### config.mk
export PLATFORM = asap7
export DESIGN_NAME = random_arbiter
export DESIGN_NICKNAME = d
export VERILOG_FILES = /design/src/rtl/random_arbiter.sv
export SDC_FILE = /design/constraint.sdc
export NUM_CORES = 1
export LEC_CHECK = 0
export BUFFER_PORTS_ARGS = -buffer_cell BUFx2_ASAP7_75t_R
export CAP_MARGIN = 20
export CORE_MARGIN = 2.5
export CORE_UTILIZATION = 50
export CORNER = TC
export CTS_CLUSTER_DIAMETER = 30
export DETAILED_ROUTE_END_ITERATION = 10
export HOLD_SLACK_MARGIN = 15.0
export PLACE_DENSITY = 0.76
export SYNTH_ARGS = -nofsm -noshare
export SYNTH_HDL_FRONTEND = slang
export SYNTH_SLANG_ARGS = --single-unit
### constraint.sdc
# times in ps, capacitances in fF
create_clock -name clk -period 500 [get_ports clk]
set_clock_uncertainty 5 [all_clocks]
set_input_delay 100 -clock clk [delete_from_list [all_inputs] [get_ports clk]]
set_output_delay 100 -clock clk [all_outputs]
set_load 0.5 [all_outputs]
### src/rtl/random_arbiter.sv
// rtl/random_arbiter.sv - round-robin arbiter handing out bounded pseudo-random draws
//
// Purpose:
//   Requesters share one free-running 4-bit random source. The arbiter picks an
//   owner round-robin. It then samples rand_in until the value falls under the
//   owner's bound. If the bound rejects MAX_TRIES samples in a row, the owner
//   gets a fallback grant with value 0.
//
// Ports:
//   clk       in   clock, rising edge
//   rst_n     in   asynchronous active-low reset
//   rand_in   in   [3:0]        current LFSR value, advances every clk
//   req       in   [N_REQ-1:0]  level requests, held until granted
//   bound     in   [4*N_REQ-1:0] per-requester upper bound, 0 = unbounded
//   gnt       out  [N_REQ-1:0]  one-hot single-cycle grant pulse
//   rand_val  out  [3:0]        delivered value, held until the next grant
//   rand_fb   out  1            delivered value is a fallback (forced 0)
//   busy      out  1            arbiter is not idle

module random_arbiter #(
  parameter int N_REQ     = 4,
  parameter int MAX_TRIES = 4
) (
  input  logic               clk,
  input  logic               rst_n,
  input  logic [3:0]         rand_in,
  input  logic [N_REQ-1:0]   req,
  input  logic [4*N_REQ-1:0] bound,
  output logic [N_REQ-1:0]   gnt,
  output logic [3:0]         rand_val,
  output logic               rand_fb,
  output logic               busy
);

  localparam int OW = $clog2(N_REQ);

  typedef enum logic [1:0] {IDLE, SAMPLE, GRANT} state_t;

  state_t            state_q, state_d;
  logic [OW-1:0]     owner_q, owner_d;
  logic [OW-1:0]     last_owner_q, last_owner_d;
  logic [3:0]        tries_q, tries_d;
  logic [N_REQ-1:0]  gnt_q, gnt_d;
  logic [3:0]        rand_val_q, rand_val_d;
  logic              rand_fb_q, rand_fb_d;

  logic [OW-1:0]     rr_pick;
  logic [OW-1:0]     cand;
  logic [3:0]        owner_bound;
  logic              accept;

  // Round-robin pick starting one past the last owner. Walking the offsets from
  // farthest to nearest lets the nearest requesting index overwrite the others.
  always_comb begin
    rr_pick = last_owner_q;
    cand    = '0;
    for (int off = N_REQ; off >= 1; off--) begin
      cand = OW'((int'(last_owner_q) + off) % N_REQ);
      if (req[cand]) rr_pick = cand;
    end
  end

  // The owner's bound is read live every SAMPLE cycle.
  assign owner_bound = bound[{owner_q, 2'b00} +: 4];
  assign accept      = (owner_bound == 4'd0) || (rand_in < owner_bound);

  always_comb begin
    state_d      = state_q;
    owner_d      = owner_q;
    last_owner_d = last_owner_q;
    tries_d      = tries_q;
    gnt_d        = '0;
    rand_val_d   = rand_val_q;
    rand_fb_d    = rand_fb_q;
    case (state_q)
      IDLE: begin
        if (|req) begin
          owner_d = rr_pick;
          tries_d = 4'd0;
          state_d = SAMPLE;
        end
      end
      SAMPLE: begin
        if (!req[owner_q]) begin
          // The owner withdrew, so drop the transaction and leave history untouched.
          state_d = IDLE;
        end else if (accept) begin
          rand_val_d   = rand_in;
          rand_fb_d    = 1'b0;
          gnt_d        = N_REQ'(1) << owner_q;
          last_owner_d = owner_q;
          state_d      = GRANT;
        end else if (tries_q == 4'(MAX_TRIES - 1)) begin
          rand_val_d   = 4'd0;
          rand_fb_d    = 1'b1;
          gnt_d        = N_REQ'(1) << owner_q;
          last_owner_d = owner_q;
          state_d      = GRANT;
        end else begin
          tries_d = tries_q + 4'd1;
        end
      end
      GRANT: begin
        // Spacer cycle so that consecutive grants never share a rand_in sample.
        state_d = IDLE;
      end
      default: state_d = IDLE;
    endcase
  end

  always_ff @(posedge clk or negedge rst_n) begin
    if (!rst_n) begin
      state_q      <= IDLE;
      owner_q      <= '0;
      last_owner_q <= OW'(N_REQ - 1);
      tries_q      <= 4'd0;
      gnt_q        <= '0;
      rand_val_q   <= 4'd0;
      rand_fb_q    <= 1'b0;
    end else begin
      state_q      <= state_d;
      owner_q      <= owner_d;
      last_owner_q <= last_owner_d;
      tries_q      <= tries_d;
      gnt_q        <= gnt_d;
      rand_val_q   <= rand_val_d;
      rand_fb_q    <= rand_fb_d;
    end
  end

  assign gnt      = gnt_q;
  assign rand_val = rand_val_q;
  assign rand_fb  = rand_fb_q;
  assign busy     = (state_q != IDLE);

endmodule
### Yosys cells after proc, flatten, opt, wreduce, memory -nomap -nowiden

Cells that the tools add are included.

| word-level totals | value |
|---|---|
| memories kept | 0 |
| bits in read-only memories | 0 |
| output and inout bits | 10 |
| input bits | 26 |
| latch bits | 0 |
| register bits after elaboration | 19 |
| RAM bits | 0 |

| operators by class | value |
|---|---|
| order comparisons | 6 |
| mux-type cells | 34 |
| div/mod/pow operators | 0 |
| reduce and logical (&&, ||, !) cells | 11 |
| bitwise gates (word level) | 0 |
| equal/unequal tests | 7 |
| multiply operators | 0 |
| shift operators | 2 |
| add/sub/neg operators | 5 |

Operators with widths:

| kind | number |
|---|---|
| two-way mux 4 bit | 10 |
| two-way mux 2 bit | 10 |
| indexed part select 16 x 5 -> 4 bit | 1 |
| less-than comparator 2 x 3 -> 1 bit (second input constant) | 5 |
| binary-select mux 1 bit (select 2 bit) | 5 |
| inequality test 2 bit (second input constant) | 4 |
| case mux 4 bit (2 select lines) | 1 |
| two-way mux 1 bit | 7 |
| nonzero test 2 bit | 3 |
| AND reduction 5 bit | 1 |
| adder 2 x 1 -> 2 bit (second input constant) | 2 |
| adder 2 bit (second input constant) | 2 |
| adder 4 x 1 -> 4 bit (second input constant) | 1 |
| == test 4 x 2 -> 1 bit (second input constant) | 1 |
| zero test 4 bit | 1 |
| less-than comparator 4 bit | 1 |
| inequality test 4 bit (second input constant) | 1 |
| case mux 2 bit (2 select lines) | 1 |
| AND reduction 2 bit | 2 |
| OR reduction 4 bit | 1 |
| left shift 1 x 2 -> 4 bit (first input constant) | 1 |
| AND reduction 3 bit | 1 |
| == test 2 x 1 -> 1 bit (second input constant) | 1 |
| zero test 2 bit | 1 |
| logical OR 1 bit | 1 |

### Logic depth before layout (Yosys ltp)

Gate-level depths: netlist of the first run.

| depth | value |
|---|---|
| word-level depth | 7 |
| depth in mapped cells | 11 |
| gate-level depth less buffers | 8 |

### Worst setup path after synthesis of the first run

No wires, ideal clock.

| timing path | value |
|---|---|
| path kind | input to register |
| start | in bound[11] |
| end | reg gnt_q[2], in the netlist gnt[2] |
| slack | 171.4 ps |
| arrival | 303.2 ps |
| setup time | 20.4 ps |
| stages on the path | 9 |
| cells stage by stage | NAND2x1 -> OA211x2 -> AO21x1 -> AO22x1 -> AO21x1 -> BUFx6f -> AO31x2 -> INVx4 -> AND3x2 |

| between the ends | value |
|---|---|
| word-level cells in the longest chain between the ends | 6 |

RTL lines:

| item | RTL line | source |
|---|---|---|
| start: declaration | 28 | `input logic [4*N_REQ-1:0] bound,` |
| indexed part select 16 x 5 -> 4 bit * | 64 | `assign owner_bound = bound[{owner_q, 2'b00} +: 4];` |
| less-than comparator 4 bit / zero test 4 bit (equally long branches) | 65 | `assign accept = (owner_bound == 4'd0) \|\| (rand_in < owner_bound);` |
| logical OR 1 bit * | 65 |  |
| two-way mux 4 bit * | 87 | `end else if (accept) begin` |
| two-way mux 4 bit * | 84 | `if (!req[owner_q]) begin` |
| two-way mux 4 bit * | 75 | `case (state_q)` |
| via gnt_d[2] | 43 | `logic [N_REQ-1:0] gnt_q, gnt_d;` |
| end signal: assignment | 125 | `gnt_q <= gnt_d;` |
| end: declaration | 43 |  |

The timed path passes the listed nets; every way through them passes the cells marked *.
A chain may end at the register's enable or synchronous reset.

### Worst setup path after layout of the first run

| timing path | value |
|---|---|
| start | reg owner_q[1] |
| end | reg rand_val_q[3], in the netlist rand_val[3] |

| between the ends | value |
|---|---|
| word-level cells in the longest chain between the ends | 5 |

RTL lines:

| item | RTL line | source |
|---|---|---|
| start: declaration | 40 | `logic [OW-1:0] owner_q, owner_d;` |
| start signal: assignment | 122 | `owner_q <= owner_d;` |
| indexed part select 16 x 5 -> 4 bit | 64 |  |
| less-than comparator 4 bit / zero test 4 bit (equally long branches) | 65 |  |
| logical OR 1 bit | 65 |  |
| nonzero test 2 bit (no source line) | -- |  |
| AND reduction 3 bit (no source line) | -- |  |
| end signal: assignment | 126 | `rand_val_q <= rand_val_d;` |
| end: declaration | 44 | `logic [3:0] rand_val_q, rand_val_d;` |

Parallel ways exist; a longest one is shown, timed or not. The select of a mux whose other input is x is not followed.

==> out/results.ini, run 1 <==
[routing]
drc_errors = 0
firstDrtPassIters = 2
vias_per_cell = 6.28
wl_per_cell_um = 1.72
drt-initial-drc-count = 54
ant_nets = 0
wirelength_um = 425
vias = 1550

[synthesis]
synth_seq_area_share_pct = 37.2
synth_area_um2 = 19.4
ys_ff_latch = 19
yosys.cell_types.count = 30
ys_warn_count = 1
synth_area_per_cell_um2 = 0.129
syn_inst = 150

[finish]
drive_gt1_share_pct = 38.4
layout_commonest_cell = BUFx2
nNetsFinal = 230
multi_input_area_um2 = 10.2
mostFrequentLayoutCells = 39 x BUFx2, 26 x INVx1, 19 x DFFASRHQNx1, 19 x TIEHIx1, 17 x NAND2x1
antenna_cells = 0
fill_cells = 215
area_delta_synth_final_pct = 22.1
ff_latch_area_um2 = 7.20

[timing]
slew_violations = 0
fmax_ghz = 2.42
post-route-period-util_pct = 82.6
relSlewSlack_pct = 52.5
min_period_ps = 413
tns_ps = 0
tightestPinTransition_ps = 152
setup_ws_ps = 87.2
setup_viol = 0
finalHoldViolCount = 0
rsz0062_at_grt = false

[cts]
cts_buffer_depth = 2
htree_num_levels = 1
holdBufCountCts = 0
clock_latency_ps = 45
post_cts_resized = 0
cts_setup_buffers = 0
clock-sinks = 19
cts_root_buffer = BUFx2
numCtsBuffers = 3
cts_tree = done
path_clk_slew_ps = 33

[place]
portBuffers = 35
hpwl_um = 351
dpl_worst_slack_ps = 89.2
gp_congestion = 0.526

[global_route]
grt_max_degree = 21
grt_overflow = 0
grt_usage_pct = 4.13
grt_pass1_wl_um = 680
grt_pass1_vias = 1437

[floorplan]
coreArea_um2 = 36.6
fp.dieH_um = 11.2
rows = 22
initial_core_util_pct = 52.9
die_area_um2 = 126
ioPinCount = 36
die_x_um = 11.2

[setup_path]
startpoint_type = register
worst_setup_path_end_kind = register
arrival_ps = 437
path_max_fanout = 12
critPathKind = reg -> reg
critPathRequiredTime_ps = 524

[power_and_ir_drop]
p_total_uw = 269
p_int_uw = 149
pwr-share-clk_pct = 8.1
combPwrFrac_pct = 60.2
vdd_ir_drop_max_uv = 3450
power_switching_share_pct = 44.5
pwr-share-seq_pct = 31.7
p_sw_uw = 120
power_density_nw_per_um2 = 11400
leakage_uw = 0.0155

[job]
maxCapViolations = 0

[min_path]
hold_class = in -> async

[run_status]
outcome = complete, no violations

worst max-delay path, cell delays in order, from the launching register on:
cell	delay [ps]
DFFASRHQNx1	100
INVx1	51
OA211x2	58
AO21x1	28
AO22x1	30
AO21x1	44
NAND2x1	46
AO32x1	31
Yosys cell counts, drive strengths merged:
cell type | n | area, um^2
AO31 | 1 | 0.233
AND3 | 11 | 1.02
AO32 | 5 | 0.583
OAI21 | 1 | 0.117
NAND2 | 17 | 1.49
OA211 | 11 | 1.28
OR2 | 5 | 0.437
OR4 | 1 | 0.102
AND2 | 5 | 0.437
AO22 | 1 | 0.131
OR3 | 3 | 0.262
MAJ | 1 | 0.131
NOR2 | 3 | 0.262
OA22 | 1 | 0.146
AOI21 | 6 | 0.700
OA21 | 8 | 0.816
NAND3 | 1 | 0.160
INV | 27 | 1.22
TIEHI | 1 | 0.0437
OA222 | 1 | 0.175
AO21 | 11 | 0.962
AND4 | 2 | 0.204
AOI211 | 3 | 0.525
DFFASRHQN | 19 | 7.20
BUF | 5 | 0.714
power groups by stage:
stage / logic [uW] / clock network [uW] / registers [uW]
after detailed placement: 161 / 0 / 86.8
after global routing: 171 / 23.6 / 87.0
after global placement: 160 / 0 / 86.2
after CTS: 162 / 22.1 / 85.4
after floorplan: 157 / 0 / 74.9
final: 162 / 21.8 / 85.4
final cells by class:
class	count	share of cell area (%)
well taps	44	5.43
inverters	27	5.18
tie cells	19	3.51
clock buffers	4	1.23
flip-flops and latches	19	30.5
multi-input cells	98	43.0
repair buffers	36	11.2
final timing paths:
check,slack [ps],start,to,cells past startpoint
worst max-delay path,87,owner_q[1],rand_val[3],7
worst min-delay path,53,rst_n,state_q[0],1
worst max register to register,87,owner_q[1],rand_val[3],7
worst min register to register,62,rand_val[3],rand_val[3],2
max in group asynchronous,387,rst_n,last_owner_q[0],1
min in group clk,62,rand_val[3],rand_val[3],2
registers in the layout (all words and copies together) (netlist names):
name,flops
gnt,4
rand_val,4
last_owner_q,2
tries_q,4
rand_fb,1
owner_q,2
state_q,2
stage by stage:
stage,utilization [%],instances,area [um^2],hold slack [ps]
global route,64.7,247,23.6,50.8
floorplan,-,168,20.1,62.2
global placement,63.9,243,23.4,63.5
CTS,64.7,247,23.6,55.1
detailed placement,63.9,243,23.4,63.4
finish,64.7,247,23.6,53.0
metal layers:
layer	track usage (%)	share of wire [%]	vias up	wire (um)
M7	0	0	-	0
M6	0	0	0	0
M5	1.08	5.9	0	25
M4	2.38	12	22	53
M3	7.82	46	102	195
M2	8.83	35	822	150
M1	-	-	604	-
logic make-up (layout without fill, tap and decap cells):
kind of cell	after synthesis	after routing	share of synthesized area (%)
adders and majority gates	1	1	0.678
AOI/OAI and AO/OA	49	49	29.3
buffers and inverters	32	67	10.0
and+or+nand+nor	48	48	22.6
other	1	19	0.226
DFF	19	19	37.2
No activity file was read; power rests on OpenSTA's default activity.
==> run 2, diff against run 1 <==
Clock period 500 ps to 430 ps, I/O delays scaled along.
==> run 2 against run 1 <==
Critical path depth increased by 1. Combinational power increased by 25%. Sequential share of layout area decreased by 0.11 points. Via count increased by 1.2%. Design area increased by 0.37%. Die area unchanged. Clock power increased by 17%. Core utilization increased by 0.24 points. Sequential power increased by 2%. Wire length increased by 2.8%. Worst setup slack got worse by 19 ps. Flip-flop and latch count unchanged. Critical path type unchanged. Critical endpoint unchanged. Largest cell class unchanged. Largest power group unchanged. Highest routed layer unchanged.
==> out/results.ini, run 2 (synthesized netlist as in run 1, its figures left out) <==
[cts]
htree_num_levels = 1  ; unchanged
post_cts_resized = 0  ; unchanged
cts_tree = done  ; unchanged
clock-sinks = 19  ; unchanged
cts_root_buffer = BUFx2  ; unchanged
holdBufCountCts = 0  ; unchanged
clock_latency_ps = 46  ; was 45 ps
path_clk_slew_ps = 33  ; about the same
numCtsBuffers = 3  ; unchanged
cts_setup_buffers = 0  ; unchanged
cts_buffer_depth = 2  ; unchanged

[routing]
ant_nets = 0  ; unchanged
wl_per_cell_um = 1.76  ; was 1.72 um
vias = 1569  ; was 1,550
wirelength_um = 437  ; was 425 um
wl_m2_um = 150  ; unchanged
firstDrtPassIters = 3  ; was 2
dr_wl_m4_um = 58  ; was 53 um
vias_per_cell = 6.33  ; was 6.28
wl_m3_um = 196  ; was 195 um
drc_errors = 0  ; unchanged
drt-initial-drc-count = 50  ; was 54

[setup_path]
rrSetupSlack_ps = 69  ; was 87 ps
startpoint_type = register  ; unchanged
critPathKind = reg -> reg  ; unchanged
worst_setup_path_end_kind = register  ; unchanged
critPathRequiredTime_ps = 455  ; was 524 ps
arrival_ps = 386  ; was 437 ps
path_max_fanout = 25  ; was 12

[finish]
drive_gt1_share_pct = 38.7  ; was 38.4%
fill_cells = 209  ; was 215
area_delta_synth_final_pct = 22.6  ; was 22.1%
antenna_cells = 0  ; unchanged
finish.utilization_pct = 64.9  ; was 64.7%
mostFrequentLayoutCells = 39 x BUFx2, 26 x INVx1, 19 x DFFASRHQNx1, 19 x TIEHIx1, 17 x NAND2x1  ; unchanged
final_area_um2 = 23.7  ; was 23.6 um^2
layout_commonest_cell = BUFx2  ; unchanged
nNetsFinal = 231  ; was 230

[timing]
rsz0062_at_grt = false  ; unchanged
fmax_ghz = 2.77  ; was 2.42 GHz
tightestPinTransition_ps = 86.8  ; was 152 ps
slew_violations = 0  ; unchanged
relSlewSlack_pct = 72.9  ; was 52.5%
min_period_ps = 361  ; was 413 ps
post-route-period-util_pct = 84.0  ; was 82.6%
setup_viol = 0  ; unchanged
tns_ps = 0  ; unchanged
finalHoldViolCount = 0  ; unchanged
setup_ws_ps = 68.7  ; was 87.2 ps

[floorplan]
ioPinCount = 36  ; unchanged
initial_core_util_pct = 52.9  ; unchanged
die_x_um = 11.2  ; unchanged
fp.dieH_um = 11.2  ; unchanged
die_area_um2 = 126  ; unchanged
coreArea_um2 = 36.6  ; unchanged
rows = 22  ; unchanged

[place]
gp_congestion = 0.511  ; was 0.526
portBuffers = 35  ; unchanged
dpl_worst_slack_ps = 76.3  ; was 89.2 ps
dpl_cell_area_um2 = 23.4  ; about the same
hpwl_um = 357  ; was 351 um

[min_path]
hold_class = in -> async  ; unchanged

[job]
maxCapViolations = 0  ; unchanged

[global_route]
grt_overflow = 0  ; unchanged
grt_pass1_wl_um = 691  ; was 680 um
grt_pass1_vias = 1415  ; was 1,437
grt_max_degree = 26  ; was 21
grt_usage_pct = 4.21  ; was 4.13%

[power_and_ir_drop]
power_density_nw_per_um2 = 13300  ; was 11,400 nW/um^2
leakage_uw = 0.0156  ; was 0.0155 uW
p_total_uw = 315  ; was 269 uW
vdd_ir_drop_max_uv = 3600  ; was 3450 uV

[run_status]
outcome = complete, no violations  ; unchanged

## run 2: changes by cell type in the layout (fill, tap and decap cells not counted), sizes merged
cell / delta
BUF: +1
## run 2: routing by layer
layer / part of all wire, % / vias up / global-route usage (%)
M3: 45 / 104 / 7.38
M4: 13 / 24 / 2.47
M1: - / 606 / -
M5: 7.1 / 0 / 1.90
M2: 34 / 835 / 8.98
M7: 0 / - / 0
M6: 0 / 0 / 0
## run 2: worst max-delay path, stage by stage, from the launching register on
cell,delay (ps)
DFFASRHQNx1,61
BUFx3,43
NAND2x1,14
OA211x2,38
AO21x1,28
AO22x1,29
AO21x1,44
NAND2x1,48
AO32x1,31
## run 2: power by group
part	total (uW)	internal, uW	leakage (uW)	switching, uW
clock network	25.4	9.51	0.000273	15.9
logic	203	93.8	0.0124	109
registers	87.2	71.5	0.00298	15.7
## run 2: worst paths after layout
kind / from / endpoint / cells past startpoint
hold / removal: rst_n / state_q[0] / 1
max in group asynchronous: rst_n / last_owner_q[0] / 1
min in group clk: rand_in[1] / rand_val[1] / 2
hold reg to reg: rand_val[2] / rand_val[2] / 2
setup reg to reg: owner_q[0] / rand_val[3] / 8
setup / recovery: owner_q[0] / rand_val[3] / 8
## run 2: metrics by stage
step | hold WS [ps] | instances
after floorplan | 54.3 | 168
after global placement | 63.3 | 244
after detailed placement | 63.0 | 244
after CTS | 40.4 | 248
after global routing | 38.0 | 248
final | 39.4 | 248
## run 2: final cells by class
cell class / count / area (um^2) / share of cell area [%]
Clock buffer: 4 / 0.292 / 1.23
Inverter: 27 / 1.22 / 5.16
Multi-Input combinational cell: 98 / 10.2 / 42.9
Sequential cell: 19 / 7.20 / 30.3
Tap cell: 44 / 1.28 / 5.41
Tie cell: 19 / 0.831 / 3.50
Timing Repair Buffer: 37 / 2.73 / 11.5
==> run 3, diff against run 2 <==
Clock period 430 ps to 344 ps, I/O delays scaled along.
==> run 3 against run 2 <==
Sequential share of layout area down 1.1 points. Critical path depth is 1 higher. Total power grew 37%. Sequential power rose by 28%. Critical endpoint is now tries_q[1]. Flip-flop and latch count unchanged. Final cell count up 2.8%. Clock power is 64% higher. Design area is 3.7% higher. Clock-buffer cell count unchanged. Worst hold slack lost 18 ps.
==> out/results.ini, run 3 (synthesized netlist as in run 1, its figures left out) <==
[run_status]
outcome = complete, no violations  ; unchanged

[timing]
slew_violations = 0  ; unchanged
finalHoldViolCount = 0  ; unchanged
rsz0062_at_grt = true  ; was false
tns_ps = 0  ; unchanged
fmax_ghz = 2.93  ; was 2.77 GHz
post-route-period-util_pct = 99.1  ; was 84.0%
min_period_ps = 341  ; was 361 ps
tightestPinTransition_ps = 89.0  ; was 86.8 ps
setup_viol = 0  ; unchanged
relSlewSlack_pct = 72.2  ; was 72.9%
whs_ps = 21.0  ; was 39.4 ps

[power_and_ir_drop]
power_switching_share_pct = 42.5  ; was 44.5%
power_density_nw_per_um2 = 17500  ; was 13,300 nW/um^2
p_sw_uw = 183  ; was 140 uW
leakage_uw = 0.0169  ; was 0.0156 uW
vdd_ir_drop_max_uv = 5480  ; was 3600 uV
combPwrFrac_pct = 64.4  ; was 64.3%
p_int_uw = 248  ; was 175 uW
pwr-share-clk_pct = 9.7  ; was 8.1%
p_total_uw = 431  ; was 315 uW
pwr-share-seq_pct = 25.9  ; was 27.7%

[cts]
post_cts_resized = 0  ; unchanged
numCtsBuffers = 3  ; unchanged
holdBufCountCts = 0  ; unchanged
cts_root_buffer = BUFx2  ; unchanged
path_clk_slew_ps = 34  ; was 33 ps
cts_tree = done  ; unchanged
clock_latency_ps = 47  ; was 46 ps
cts_buffer_depth = 2  ; unchanged
clock-sinks = 19  ; unchanged
htree_num_levels = 1  ; unchanged
cts_setup_buffers = 0  ; unchanged

[routing]
ant_nets = 0  ; unchanged
wl_per_cell_um = 1.78  ; was 1.76 um
drt-initial-drc-count = 8  ; was 50
drc_errors = 0  ; unchanged
vias_per_cell = 6.38  ; was 6.33
firstDrtPassIters = 2  ; was 3
vias = 1627  ; was 1,569
wirelength_um = 454  ; was 437 um

[setup_path]
critPathKind = reg -> reg  ; unchanged
crit_start = owner_q[0]  ; unchanged
worst_r2r_endpoint = tries_q[1]  ; was rand_val[3]
path_max_fanout = 7  ; was 25
worst_setup_path_end_kind = register  ; unchanged
critPathRequiredTime_ps = 370  ; was 455 ps
r2r-start = owner_q[0]  ; unchanged
startpoint_type = register  ; unchanged
arrival_ps = 367  ; was 386 ps
rrSetupSlack_ps = 3  ; was 69 ps
ff2ff_path_depth = 9  ; was 8

[floorplan]
rows = 22  ; unchanged
die_x_um = 11.2  ; unchanged
die_area_um2 = 126  ; unchanged
coreArea_um2 = 36.6  ; unchanged
ioPinCount = 36  ; unchanged
fp.dieH_um = 11.2  ; unchanged
initial_core_util_pct = 52.9  ; unchanged

[finish]
finish.utilization_pct = 67.3  ; was 64.9%
layout_commonest_cell = BUFx2  ; unchanged
area_delta_synth_final_pct = 27.1  ; was 22.6%
mostFrequentLayoutCells = 39 x BUFx2, 25 x INVx1, 19 x DFFASRHQNx1, 19 x TIEHIx1, 17 x NAND2x1  ; was 39 x BUFx2, 26 x INVx1, 19 x DFFASRHQNx1, 19 x TIEHIx1, 17 x NAND2x1
antenna_cells = 0  ; unchanged
drive_gt1_share_pct = 41.7  ; was 38.7%
nNetsFinal = 238  ; was 231

[global_route]
grt_pass1_wl_um = 705  ; was 691 um
grt_usage_pct = 4.26  ; was 4.21%
grt_max_degree = 21  ; was 26
grt_pass1_vias = 1532  ; was 1,415
grt_overflow = 0  ; unchanged

[job]
maxCapViolations = 0  ; unchanged

[place]
hpwl_um = 371  ; was 357 um
gp_congestion = 0.527  ; was 0.511
portBuffers = 35  ; unchanged

[min_path]
hold_class = in -> async  ; unchanged

==> run 3: layout make-up <==
cell class	instances	area [um^2]
multi-input cells	98	10.2
flip-flops and latches	19	7.20
clock buffers	4	0.423
repair buffers	44	3.44
well taps	44	1.28
inverters	27	1.24
tie cells	19	0.831
fillers	185	12.0
==> run 3: worst max-delay path, stage by stage, from the launching register on <==
cell         delay [ps]
DFFASRHQNx1          80
BUFx6f               29
NAND2x1               9
OA211x2              37
AO21x1               28
AO22x1               27
AO21x2               31
BUFx6f               22
AOI21x1              22
OA211x2              33
==> run 3: metal layers <==
metal / up-vias / wire [um] / global-route usage (%)
M3: 111 / 216 / 8.70
M7: - / 0 / 0
M4: 23 / 59 / 2.22
M5: 0 / 26 / 1.35
M6: 0 / 0 / 0
M1: 620 / - / -
M2: 873 / 152 / 8.41
==> run 3: worst max path at each step <==
| stage | to | slack [ps] | cells past startpoint |
|---|---|---|---|
| after detailed placement | tries_q[1] | 11 | 9 |
| after CTS | tries_q[1] | 4 | 9 |
| final | tries_q[1] | 3 | 9 |
| after global routing | tries_q[1] | -4 | 9 |
| after global placement | tries_q[1] | 17 | 9 |
| after floorplan | gnt[2] | 22 | 10 |
==> run 3: power groups by stage <==
stage | sequential [uW] | clock [uW] | combinational [uW]
after CTS | 110 | 42.2 | 267
final | 112 | 41.7 | 278
after global routing | 114 | 43.7 | 291
after global placement | 111 | 0 | 261
after detailed placement | 112 | 0 | 266
after floorplan | 109 | 0 | 228
==> run 3: stage by stage <==
stage | worst slack [ps] | std cells | cell area (um^2)
after CTS | 3.95 | 252 | 24.3
after global placement | 16.9 | 248 | 23.9
after detailed placement | 11.3 | 248 | 23.9
final | 3.09 | 255 | 24.6
after floorplan | 22.0 | 168 | 20.1
after global routing | -3.79 | 255 | 24.6
